**config.mk**
```make
export PLATFORM = asap7
export DESIGN_NAME = bch_meggitt_dec
export DESIGN_NICKNAME = d
export VERILOG_FILES = /design/src/rtl/bch_pkg.sv /design/src/rtl/bch_lfsr5.sv /design/src/rtl/bch_meggitt_dec.sv
export SDC_FILE = /design/constraint.sdc
export NUM_CORES = 1
export LEC_CHECK = 0
export BUFFER_PORTS_ARGS = -buffer_cell BUFx2_ASAP7_75t_R
export CORE_ASPECT_RATIO = 2
export CORE_MARGIN = 1
export CORE_UTILIZATION = 60
export CORNER = TC
export CTS_BUF_LIST = BUFx4_ASAP7_75t_R
export DETAILED_ROUTE_END_ITERATION = 8
export GPL_ROUTABILITY_DRIVEN = 1
export HOLD_SLACK_MARGIN = 8.0
export PLACE_DENSITY = 0.85
export SYNTH_ARGS = -nofsm -noshare
export SYNTH_HDL_FRONTEND = slang
export SYNTH_SLANG_ARGS = --single-unit
```
**constraint.sdc**
```tcl
# times in ps, capacitances in fF
create_clock -name clk -period 601 [get_ports clk]
set_input_delay 60.1 -clock clk [delete_from_list [all_inputs] [get_ports clk]]
set_output_delay 60.1 -clock clk [all_outputs]
set_load 2 [all_outputs]
```
**src/rtl/bch_pkg.sv**
```systemverilog
// rtl/bch_pkg.sv - BCH(31,26) code constants and decoder state encoding
package bch_pkg;
  localparam int N = 31;
  localparam int K = 26;
  localparam int M = 5;
  localparam logic [4:0] G_LOW = 5'b00101;
  localparam logic [4:0] MATCH = 5'b10010;

  typedef enum logic [1:0] {
    ST_IDLE,
    ST_SYND,
    ST_CORR,
    ST_DONE
  } state_t;
endpackage

```
**src/rtl/bch_lfsr5.sv**
```systemverilog
// rtl/bch_lfsr5.sv - 5-bit shifter computing s <= s*x + din mod g
module bch_lfsr5
  import bch_pkg::*;
(
  input  logic         clk,
  input  logic         rst,
  input  logic         clr,
  input  logic         en,
  input  logic         din,
  output logic [M-1:0] s
);

  logic [M-1:0] r_s;

  always_ff @(posedge clk or posedge rst) begin
    if (rst) begin
      r_s <= '0;
    end else if (clr) begin
      r_s <= '0;
    end else if (en) begin
      r_s <= {r_s[M-2:0], din} ^ (r_s[M-1] ? G_LOW : 5'b00000);
    end
  end

  assign s = r_s;

endmodule

```
**src/rtl/bch_meggitt_dec.sv**
```systemverilog
// rtl/bch_meggitt_dec.sv - single-error Meggitt decoder for BCH(31,26), g = x^5+x^2+1
module bch_meggitt_dec
  import bch_pkg::*;
(
  input  logic          clk,
  input  logic          rst,
  input  logic          in_valid,
  output logic          in_ready,
  input  logic [N-1:0]  in_code,
  output logic          out_valid,
  input  logic          out_ready,
  output logic [K-1:0]  out_data,
  output logic          out_corrected,
  output logic [4:0]    out_err_pos,
  output logic          busy
);

  state_t       r_state;
  logic [N-1:0] r_buf;
  logic [4:0]   r_cnt;
  logic [K-1:0] r_out_data;
  logic         r_corrected;
  logic [4:0]   r_err_pos;
  logic         r_out_valid;

  logic [M-1:0] w_s;
  logic         w_accept;
  logic         w_match;
  logic         w_last;

  assign w_accept = (r_state == ST_IDLE) && in_valid;
  assign w_match  = (r_state == ST_CORR) && (w_s == MATCH);
  assign w_last   = (r_cnt == 5'd30);

  // Buffer rotates left in both passes, so bit 30 is always the bit under test
  // and 31 rotations restore the original order.
  bch_lfsr5 u_lfsr (
    .clk (clk),
    .rst (rst),
    .clr (w_accept || w_match),
    .en  ((r_state == ST_SYND) || (r_state == ST_CORR)),
    .din ((r_state == ST_SYND) ? r_buf[N-1] : 1'b0),
    .s   (w_s)
  );

  always_ff @(posedge clk or posedge rst) begin
    if (rst) begin
      r_state     <= ST_IDLE;
      r_buf       <= '0;
      r_cnt       <= '0;
      r_out_data  <= '0;
      r_corrected <= 1'b0;
      r_err_pos   <= '0;
      r_out_valid <= 1'b0;
    end else begin
      case (r_state)
        ST_IDLE: begin
          if (in_valid) begin
            r_buf       <= in_code;
            r_cnt       <= '0;
            r_corrected <= 1'b0;
            r_err_pos   <= '0;
            r_state     <= ST_SYND;
          end
        end
        ST_SYND: begin
          r_buf <= {r_buf[N-2:0], r_buf[N-1]};
          r_cnt <= w_last ? 5'd0 : r_cnt + 5'd1;
          if (w_last) r_state <= ST_CORR;
        end
        ST_CORR: begin
          r_buf <= {r_buf[N-2:0], r_buf[N-1] ^ w_match};
          if (w_match) begin
            r_corrected <= 1'b1;
            r_err_pos   <= 5'd30 - r_cnt;
          end
          r_cnt <= w_last ? 5'd0 : r_cnt + 5'd1;
          if (w_last) r_state <= ST_DONE;
        end
        ST_DONE: begin
          // First DONE cycle publishes the data word; it then holds until accepted.
          if (!r_out_valid) begin
            r_out_valid <= 1'b1;
            r_out_data  <= r_buf[N-1:M];
          end else if (out_ready) begin
            r_out_valid <= 1'b0;
            r_state     <= ST_IDLE;
          end
        end
        default: r_state <= ST_IDLE;
      endcase
    end
  end

  assign in_ready      = (r_state == ST_IDLE);
  assign busy          = (r_state == ST_SYND) || (r_state == ST_CORR);
  assign out_valid     = r_out_valid;
  assign out_data      = r_out_data;
  assign out_corrected = r_corrected;
  assign out_err_pos   = r_err_pos;

endmodule

```
==> results of run 1 <==
## registers in the layout, summed over array words and instances (netlist names)
signal         count
r_buf             31
out_data          26
out_err_pos        5
r_cnt              5
u_lfsr.s           5
r_state            2
out_corrected      1
out_valid          1
## cell families after synthesis
family	Yosys count	share of synthesized area, %
buffers and inverters	72	7.61
and+or+nand+nor	86	13.5
AOI/OAI and AO/OA	122	25.2
xor gates and xnor gates	8	2.31
DFF	76	51.3
other	1	0.0779
## final cells by class
type / instances / area, sq um
clock inverter: 7 / 0.437
tap: 100 / 2.92
inverter: 48 / 2.16
tie: 76 / 3.32
timing repair buffer: 73 / 5.38
fill: 492 / 24.9
sequential: 76 / 28.8
multi-input combinational: 216 / 23.0
clock buffer: 9 / 0.919
## worst reg2reg max path, stage delays in order (launching register included)
cell,delay [ps]
DFFASRHQNx1,123
XNOR2x1,113
INVx2,118
AND3x1,49
OR3x1,30
AO21x1,21
## report_power, final
part | internal [mW] | switching, mW | total, mW
Combinational | 0.146 | 0.166 | 0.312
Clock | 0.0302 | 0.0512 | 0.0814
Sequential | 0.250 | 0.0757 | 0.326
## layout by cell type (no fill, tap or decap), types with 2 or more instances in the layout
cell type    count
AND2x2           5
AND3x1          30
AO21x1          12
AO32x1           3
AOI21x1         60
BUFx2           69
BUFx3            4
BUFx4            9
DFFASRHQNx1     76
INVx1           45
INVx2            8
NAND2x1         34
NOR2x1           3
OA211x2         35
OA21x2           2
OAI21x1          3
OAI22x1          4
OR2x2            4
OR3x1            6
OR4x1            3
TIEHIx1         76
XNOR2x2          4
XOR2x2           3
## metal layers
metal / vias to the layer above / wire length (microns) / part of all wire (%) / track usage (%)
M7: - / 0 / 0 / 0
M3: 279 / 580 / 56 / 21.3
M5: 0 / 47 / 4.5 / 3.47
M2: 2167 / 300 / 29 / 17.9
M6: 0 / 0 / 0 / 0
M1: 1434 / - / - / -
M4: 47 / 105 / 10 / 2.94
## through the flow
stage	power (mW)	cell area, sq um
floorplan	0.586	59.4
global placement	0.635	65.6
detailed placement	0.642	65.6
CTS	0.720	67.0
global route	0.744	67.0
finish	0.719	67.0
## synthesized netlist by cell type, types with 3 or more instances
cell type    instances
DFFASRHQNx1         76
AOI21x1             60
INVx1               46
OA211x2             35
NAND2x1             34
AND3x1              30
BUFx2               14
AO21x1              12
OR3x1                6
AND2x2               5
BUFx3                5
OAI22x1              4
OR2x2                4
XNOR2x2              4
AO32x1               3
BUFx6f               3
NOR2x1               3
OAI21x1              3
OR4x1                3
XOR2x2               3
## final timing paths
check	start	end	slack (ps)	depth (start not counted)
worst max-delay path	r_state[0]$_DFFE_PP0P_	busy	56	3
worst max register to register	r_state[0]$_DFFE_PP0P_	r_cnt[1]$_DFFE_PP0P_	144	5
worst min register to register	r_buf[7]$_DFFE_PP0P_	r_buf[8]$_DFFE_PP0P_	56	1
min in group asynchronous	rst	u_lfsr.s[1]$_DFFE_PP0P_	38	3
worst min-delay path	in_code[24]	r_buf[24]$_DFFE_PP0P_	38	4
max in group asynchronous	rst	out_err_pos[1]$_DFFE_PP0P_	480	3
==> results.md, run 1 <==
* Ys flop type: DFFASRHQNx1
* Crit-path max FO at 36
* Top-area cell type share of the netlist area at about 51%
* CTS tree: done
* Ranking of synthesized cells by area: DFFASRHQNx1 51%, AOI21x1 12%, OA211x2 7.3%, NAND2x1 5.3%, AND3x1 4.7%
* Yosys cell types at 30
* Crit-path slowest cell: DFFASRHQNx1
* CTS buffer count at 9
* # diodes at 0
* Sequential cell area fraction in the yosys report at about half
* Syn. warnings at 1
* Iteration-0 DRC Markers at 70
* Non-filler cells, final at 605
* Worst-skew pair later-pin latency at between 60 and 70 ps
* Via count at 3927
* Synthesized area per cell at around 0.15 sq um
* Util after Layout at between 70% and 80%
* Core footprint at 91.9 sq um
* LEAKAGE at between 40 and 50 nW
* Worst VDD drop at 3.16 mV
* Final hold viol count at 0
* Chip Width at around 9 microns
* Tmin final at between 500 and 600 ps
* Post-route ant nets at 0
* Relative slew slack at approximately a tenth
* All-layer global routing usage at around a tenth
* Hold Path Class: in -> reg
* First-pass GRT wire length at between 1500 and 2000 microns
* CP startpoint kind: flip-flop
* Mapped Area at 56.2 sq um
* CTS Buffer Depth at 2
* Maxcap violations at 0
* PortBufs at 69
* Max Transition Viols Final at 0
* NumNets Final at between 500 and 600
* WL per Instance at about 1.7 microns
* Status: finished, final reports clean
* Die area at ~140 sq um
* DRC at 0
* GPL Wtd Cong at roughly 0.54
* CP delay by family, top: buffers and inverters
* Crit share post-route at 90.7%
* WP data arrival at 485 ps
* Unrepaired setup endpoints after global routing: false
* Placed Cells at approximately 590
* CTS H-tree depth at 3
* Crit-path cells: XNOR2x1 > INVx2 > BUFx2
* Post-Route Setup TNS at 0 ps
* Total wire length at 1030 microns
* TritonRoute pass-1 iters at 3
* Worst-margin pin slew at 287 ps
* # hold bufs at CTS at 0
* Clock slew at reported path FFs at 24 ps
* Yosys reg bits at 76
* Crit. End Element: primary output
* Largest area contributor in the netlist: DFFASRHQNx1
* Vias in the first global route at about 3.7k
* Fmax at between 1500 and 2000 MHz
* Initial core utilization at between 60% and 70%
* CTS resizes at 0
* Clk sinks at between 70 and 80
* Layout cell share with drive strength beyond 1 at 28.9%
* Min Hold Slack at about 38 ps
* Vias per Instance at between 6 and 7
* WP data required at roughly 540 ps
* Gate count of the mapped netlist at between 300 and 400
* Setup violators final at 0
* Crit-path max cell delay at ~120 ps
* Io pins at 70
* Area grow syn2layout at 19.3%
* Pwr dens at ~11000 nW/um^2
* Fraction of registers with async set/reset at 100%
* GR Overflow Total at 0
* Largest net degree at the start of global routing at between 70 and 80
* DIE HEIGHT at 15.7 microns
* Bufs and invs on worst path at 2
* Detail Placement HPWL at between 700 and 800 microns
* Pre-CTS setup slack at 135 ps
* Row cnt at 50
* Min setup slack post-route at 56.0 ps
* Critical Setup Path Class: reg -> out
* Root Driver: BUFx4
* Worst clock skew at between 3 and 4 ps
* Post-CTS setup buffer count at 0
Power figures use the tool's default switching activity.
==> run 2: changes to the inputs <==
- clock period: 601 -> 675 ps (I/O delays scaled with it)
==> run 2 against run 1 <==
Net effect:
- utilization shrank 0.11 points
- highest routed layer unchanged
- sequential cell count is the same
- sequential share of layout area grew 0.066 points
- worst setup slack gained 130 ps
==> results.md, run 2 (synthesized netlist as in run 1, its figures left out) <==
* WL per Instance at 1.71 microns
* Post-place instance area at around 66 sq um
* Commonest non-fill, non-tap cells in the layout: 76 x DFFASRHQNx1, 76 x TIEHIx1, 69 x BUFx2
* Stages on worst setup path at 3
* Vias per Instance at around 6.5
* Setup violators final at 0
* Worst-skew pair later-pin latency at a little over 60 ps
* Routed length on M2 at between 200 and 300 microns
* Post-route ant nets at 0
* Worst clock skew at about 3.9 ps
* Clock Power Share at between 10% and 20%
* Unrepaired setup endpoints after global routing: false
* CP startpoint kind: flip-flop
* Pre-CTS setup slack at 232 ps
* Initial core utilization at approximately 61%
* Sw Share at between 40% and 50%
* Post-Route Setup TNS at 0 ps
* Flop2flop setup slack at around 230 ps
* Largest Register: r_buf
* NumNets Final at 535
* Die area at ~140 sq um
* Critical Path Source: r_state[0]$_DFFE_PP0P_
* DIE HEIGHT at around 16 microns
* All-layer global routing usage at ~9.7%
* Placed Cells at 589
* Core footprint at 91.9 sq um
* Relative slew slack at a little under a tenth
* Reg-to-Reg End: r_buf[27]$_DFFE_PP0P_
* LEAKAGE at about 44 nW
* Root Driver: BUFx4
* Clock slew at reported path FFs at between 20 and 25 ps
* CTS Buffer Depth at 2
* Crit-path cells: XNOR2x1 > INVx2 > BUFx2
* TritonRoute pass-1 iters at 3
* CTS tree: done
* Min setup slack post-route at roughly 180 ps
* Crit. End Element: primary output
* Sequential share of power at between 40% and 50%
* Row cnt at 50
* CTS resizes at 0
* Wire length on M4 at approximately 110 microns
* Maxcap violations at 0
* Non-filler cells, final at 603
* Switch Pwr at roughly 260 uW
* Crit-path max FO at 31
* FF-to-FF path depth at 5
* Iteration-0 DRC Markers at 90
* CP delay by family, top: buffers and inverters
* GPL Wtd Cong at ~0.52
* Area grow syn2layout at 19.1%
* Crit share post-route at 72.9%
* GR Overflow Total at 0
* Cell area after layout at between 60 and 70 sq um
* # diodes at 0
* Critical Setup Path Class: reg -> out
* Via count at between 3k and 4k
* Hold Path Class: in -> async
* CTS buffer count at 9
* Io pins at 70
* Cell internal pwr at approximately 380 uW
* PortBufs at a little under 70
* Detail Placement HPWL at between 700 and 800 microns
* # hold bufs at CTS at 0
* Chip Width at 8.84 microns
* Fmax at roughly 2000 MHz
* Bufs and invs on worst path at 2
* Vias in the first global route at ~3.8k
* WP data required at 608 ps
* Total wire length at a little over 1000 microns
* M3 WL at about 570 microns
* DRC at 0
* Clk sinks at 76
* Post-CTS setup buffer count at 0
* Min Hold Slack at ~34 ps
* Max reg flops at 31
* Largest net degree at the start of global routing at 44
* Max Transition Viols Final at 0
* Layout cell share with drive strength beyond 1 at around 29%
* Crit-path max cell delay at about 120 ps
* Final hold viol count at 0
* Worst-margin pin slew at about 290 ps
* Tmin final at between 400 and 500 ps
* Combinational share of power at a little over two fifths
* First-pass GRT wire length at between 1500 and 2000 microns
* WP data arrival at about 420 ps
* Crit-path slowest cell: DFFASRHQNx1
* Status: finished, final reports clean
* Setup crit end: busy
* Worst VDD drop at 2.37 mV
* CTS H-tree depth at 3
* Worst flop-to-flop path startpoint: r_state[0]$_DFFE_PP0P_
* Pwr dens at 9570 nW/um^2
[run 2: area by class of cell]
type	instances	area, sq um
Sequential cell	76	28.8
Timing Repair Buffer	73	5.38
Multi-Input combinational cell	216	23.0
Tie cell	76	3.32
Clock inverter	4	0.233
Tap cell	100	2.92
Fill cell	471	25.0
Clock buffer	10	1.02
Inverter	48	2.16
[run 2: worst min path at each step]
stage                          from                      end  slack [ps]  depth (start not counted)
6_report                        rst  out_data[0]$_DFFE_PP0P_          34                          2
3_3_place_gp   r_buf[1]$_DFFE_PP0P_     r_buf[2]$_DFFE_PP0P_          56                          1
3_5_place_dp   r_buf[4]$_DFFE_PP0P_     r_buf[5]$_DFFE_PP0P_          57                          1
5_1_grt                         rst  out_data[1]$_DFFE_PP0P_          34                          2
2_1_floorplan  r_buf[1]$_DFFE_PP0P_     r_buf[2]$_DFFE_PP0P_          55                          1
4_1_cts                         rst  out_data[0]$_DFFE_PP0P_          34                          2
[run 2: metal layers]
| layer | track usage, % | part of all wire, % | up-vias |
|---|---|---|---|
| M6 | 0 | 0 | 0 |
| M7 | 0 | 0 | - |
| M1 | - | - | 1432 |
| M3 | 21.5 | 55 | 285 |
| M2 | 18.6 | 29 | 2148 |
| M4 | 2.73 | 10 | 57 |
| M5 | 4.22 | 5.7 | 0 |
[run 2: stage by stage]
step,utilization [%],power [mW]
after floorplan,-,0.521
after global placement,71.4,0.567
after detailed placement,71.4,0.574
after CTS,72.8,0.641
after global routing,72.8,0.664
final,72.8,0.640
[run 2: power groups by stage]
stage	registers, mW	clock network (mW)	logic (mW)
2_1_floorplan	0.274	0	0.248
3_3_place_gp	0.292	0	0.275
3_5_place_dp	0.294	0	0.280
4_1_cts	0.290	0.0706	0.281
5_1_grt	0.295	0.0748	0.295
6_report	0.290	0.0696	0.280
==> run 3: changes to the inputs <==
- CORE_UTILIZATION: 60 -> 59
- PLACE_DENSITY: 0.85 -> 0.84
- clock period: 675 -> 460 ps (I/O delays scaled with it)
==> run 3 against run 2 <==
Net effect:
- sequential share of layout area shrank 0.29 points
- non-clock buffer count rose by 3
- final cell count rose by 0.66%
- utilization fell by 0.085 points
- sequential power rose by 44%
==> results.md, run 3 (synthesized netlist as in run 1, its figures left out) <==
* Clock Power Share at between 10 and 15%
* Min setup slack post-route at 81.5 ps
* Post-Route Setup TNS at 0 ps
* CTS resizes at 0
* Critical Setup Path Class: reg -> out
* Vias per Instance at approximately 6.4
* Max Transition Viols Final at 0
* Crit. End Element: primary output
* Total wire length at between 1000 and 1500 microns
* HP Start: in_code[10]
* Via count at between 3k and 4k
* Chip Width at between 8 and 9 microns
* Hold Path Class: in -> reg
* Combinational share of power at roughly 45%
* CTS tree: done
* Fmax at approximately 2600 MHz
* Pre-CTS setup slack at 135 ps
* WL per Instance at approximately 1.7 microns
* Commonest non-fill, non-tap cells in the layout: 76 x DFFASRHQNx1, 76 x TIEHIx1, 69 x BUFx2
* Detail Placement HPWL at ~750 microns
* Worst-margin pin slew at about 220 ps
* Total Power at 945 uW
* Critical Path Source: r_state[0]$_DFFE_PP0P_
* GRT M3 Usage at between 20 and 25%
* CP startpoint kind: flip-flop
* Cell internal pwr at 561 uW
* # diodes at 0
* Iteration-0 DRC Markers at between 60 and 70
* CTS buffer count at 9
* Sequential share of power at approximately 44%
* Maxcap violations at 0
* Placed Cells at 592
* Worst flop-to-flop path startpoint: r_state[0]$_DFFE_PP0P_
* LEAKAGE at between 40 and 50 nW
* CTS Buffer Depth at 2
* NumNets Final at roughly 540
* # hold bufs at CTS at 0
* Unrepaired setup endpoints after global routing: false
* Switch Pwr at 384 uW
* DIE HEIGHT at approximately 16 microns
* Post-route ant nets at 0
* Status: finished, final reports clean
* Busiest grt layer: M3
* Relative slew slack at 32.5%
* Vias in the first global route at roughly 3.8k
* WP data arrival at 333 ps
* Clk sinks at 76
* Die area at ~140 sq um
* WP data required at 414 ps
* Io pins at 70
* M4 usage in global routing at about 2.5%
* Clock slew at reported path FFs at around 24 ps
* Largest net degree at the start of global routing at 63
* Largest Register: r_buf
* DRC at 0
* Row cnt at 50
* PortBufs at 69
* Root Driver: BUFx4
* Non-filler cells, final at between 600 and 700
* Pwr dens at roughly 14000 nW/um^2
* Worst clock skew at about 4.2 ps
* Initial core utilization at 60.7%
* GR Util M2 at roughly 18%
* GR Overflow Total at 0
* Post-CTS setup buffer count at 0
* Sw Share at between 40% and 50%
* Worst VDD drop at 3.40 mV
* Area grow syn2layout at 19.9%
* Crit share post-route at roughly 82%
* TritonRoute pass-1 iters at 3
* Fill cell count at approximately 510
* Layout cell share with drive strength beyond 1 at around 29%
* Max reg flops at 31
* Core footprint at between 90 and 100 sq um
* Crit-path max FO at 24
* Final hold viol count at 0
* Tmin final at about 380 ps
* All-layer global routing usage at 9.60%
* Worst-skew pair later-pin latency at approximately 63 ps
* Setup violators final at 0
* CTS H-tree depth at 3
* First-pass GRT wire length at about 1700 microns
* GPL Wtd Cong at between 0.5 and 0.6
-- run 3: cell types whose count changed in the layout (fill, tap and decap cells not counted) --
cell / before / now
BUFx3: 4 / 5
BUFx4: 10 / 9
BUFx6f: 0 / 2
INVx2: 6 / 5
INVx3: 1 / 3
INVx4: 0 / 1
-- run 3: path summary, 6_finish.rpt --
path,cells past startpoint,slack (ps),end
worst max register to register,5,120,r_buf[24]$_DFFE_PP0P_
worst min register to register,1,52,r_buf[2]$_DFFE_PP0P_
worst max-delay path,3,81,busy
min in group asynchronous,2,32,u_lfsr.s[1]$_DFFE_PP0P_
max in group asynchronous,3,315,r_buf[15]$_DFFE_PP0P_
worst min-delay path,4,22,r_buf[10]$_DFFE_PP0P_
-- run 3: metrics by stage --
step	hold WS (ps)	utilization [%]	area [sq um]
finish	21.8	72.7	67.3
global route	19.1	72.7	67.3
CTS	20.9	72.7	67.3
detailed placement	57.9	71.3	66.0
global placement	56.8	71.3	66.0
floorplan	55.1	-	59.4
-- run 3: per-layer routing --
metal | vias up | wire length [microns]
M1 | 1438 | -
M2 | 2156 | 294
M3 | 239 | 578
M4 | 59 | 97
M5 | 0 | 62
M6 | 0 | 0
M7 | - | 0
-- run 3: area by class of cell --
type | count | area, sq um | share of cell area [%]
Timing Repair Buffer | 76 | 5.76 | 8.55
Clock inverter | 6 | 0.408 | 0.606
Clock buffer | 9 | 0.919 | 1.36
Tie cell | 76 | 3.32 | 4.94
Inverter | 48 | 2.16 | 3.20
Sequential cell | 76 | 28.8 | 42.8
Tap cell | 100 | 2.92 | 4.33
Multi-Input combinational cell | 216 | 23.0 | 34.2
-- run 3: worst max-delay path, cell delays in order, from the launching register on --
cell and delay (ps):
DFFASRHQNx1 121, XNOR2x1 47, INVx2 55, BUFx2 43
-- run 3: power by group through the flow --
stage	registers [mW]	logic, mW	clock network, mW
after floorplan	0.401	0.364	0
after global placement	0.421	0.417	0
after detailed placement	0.423	0.422	0
after CTS	0.416	0.423	0.107
after global routing	0.423	0.444	0.113
final	0.417	0.422	0.106
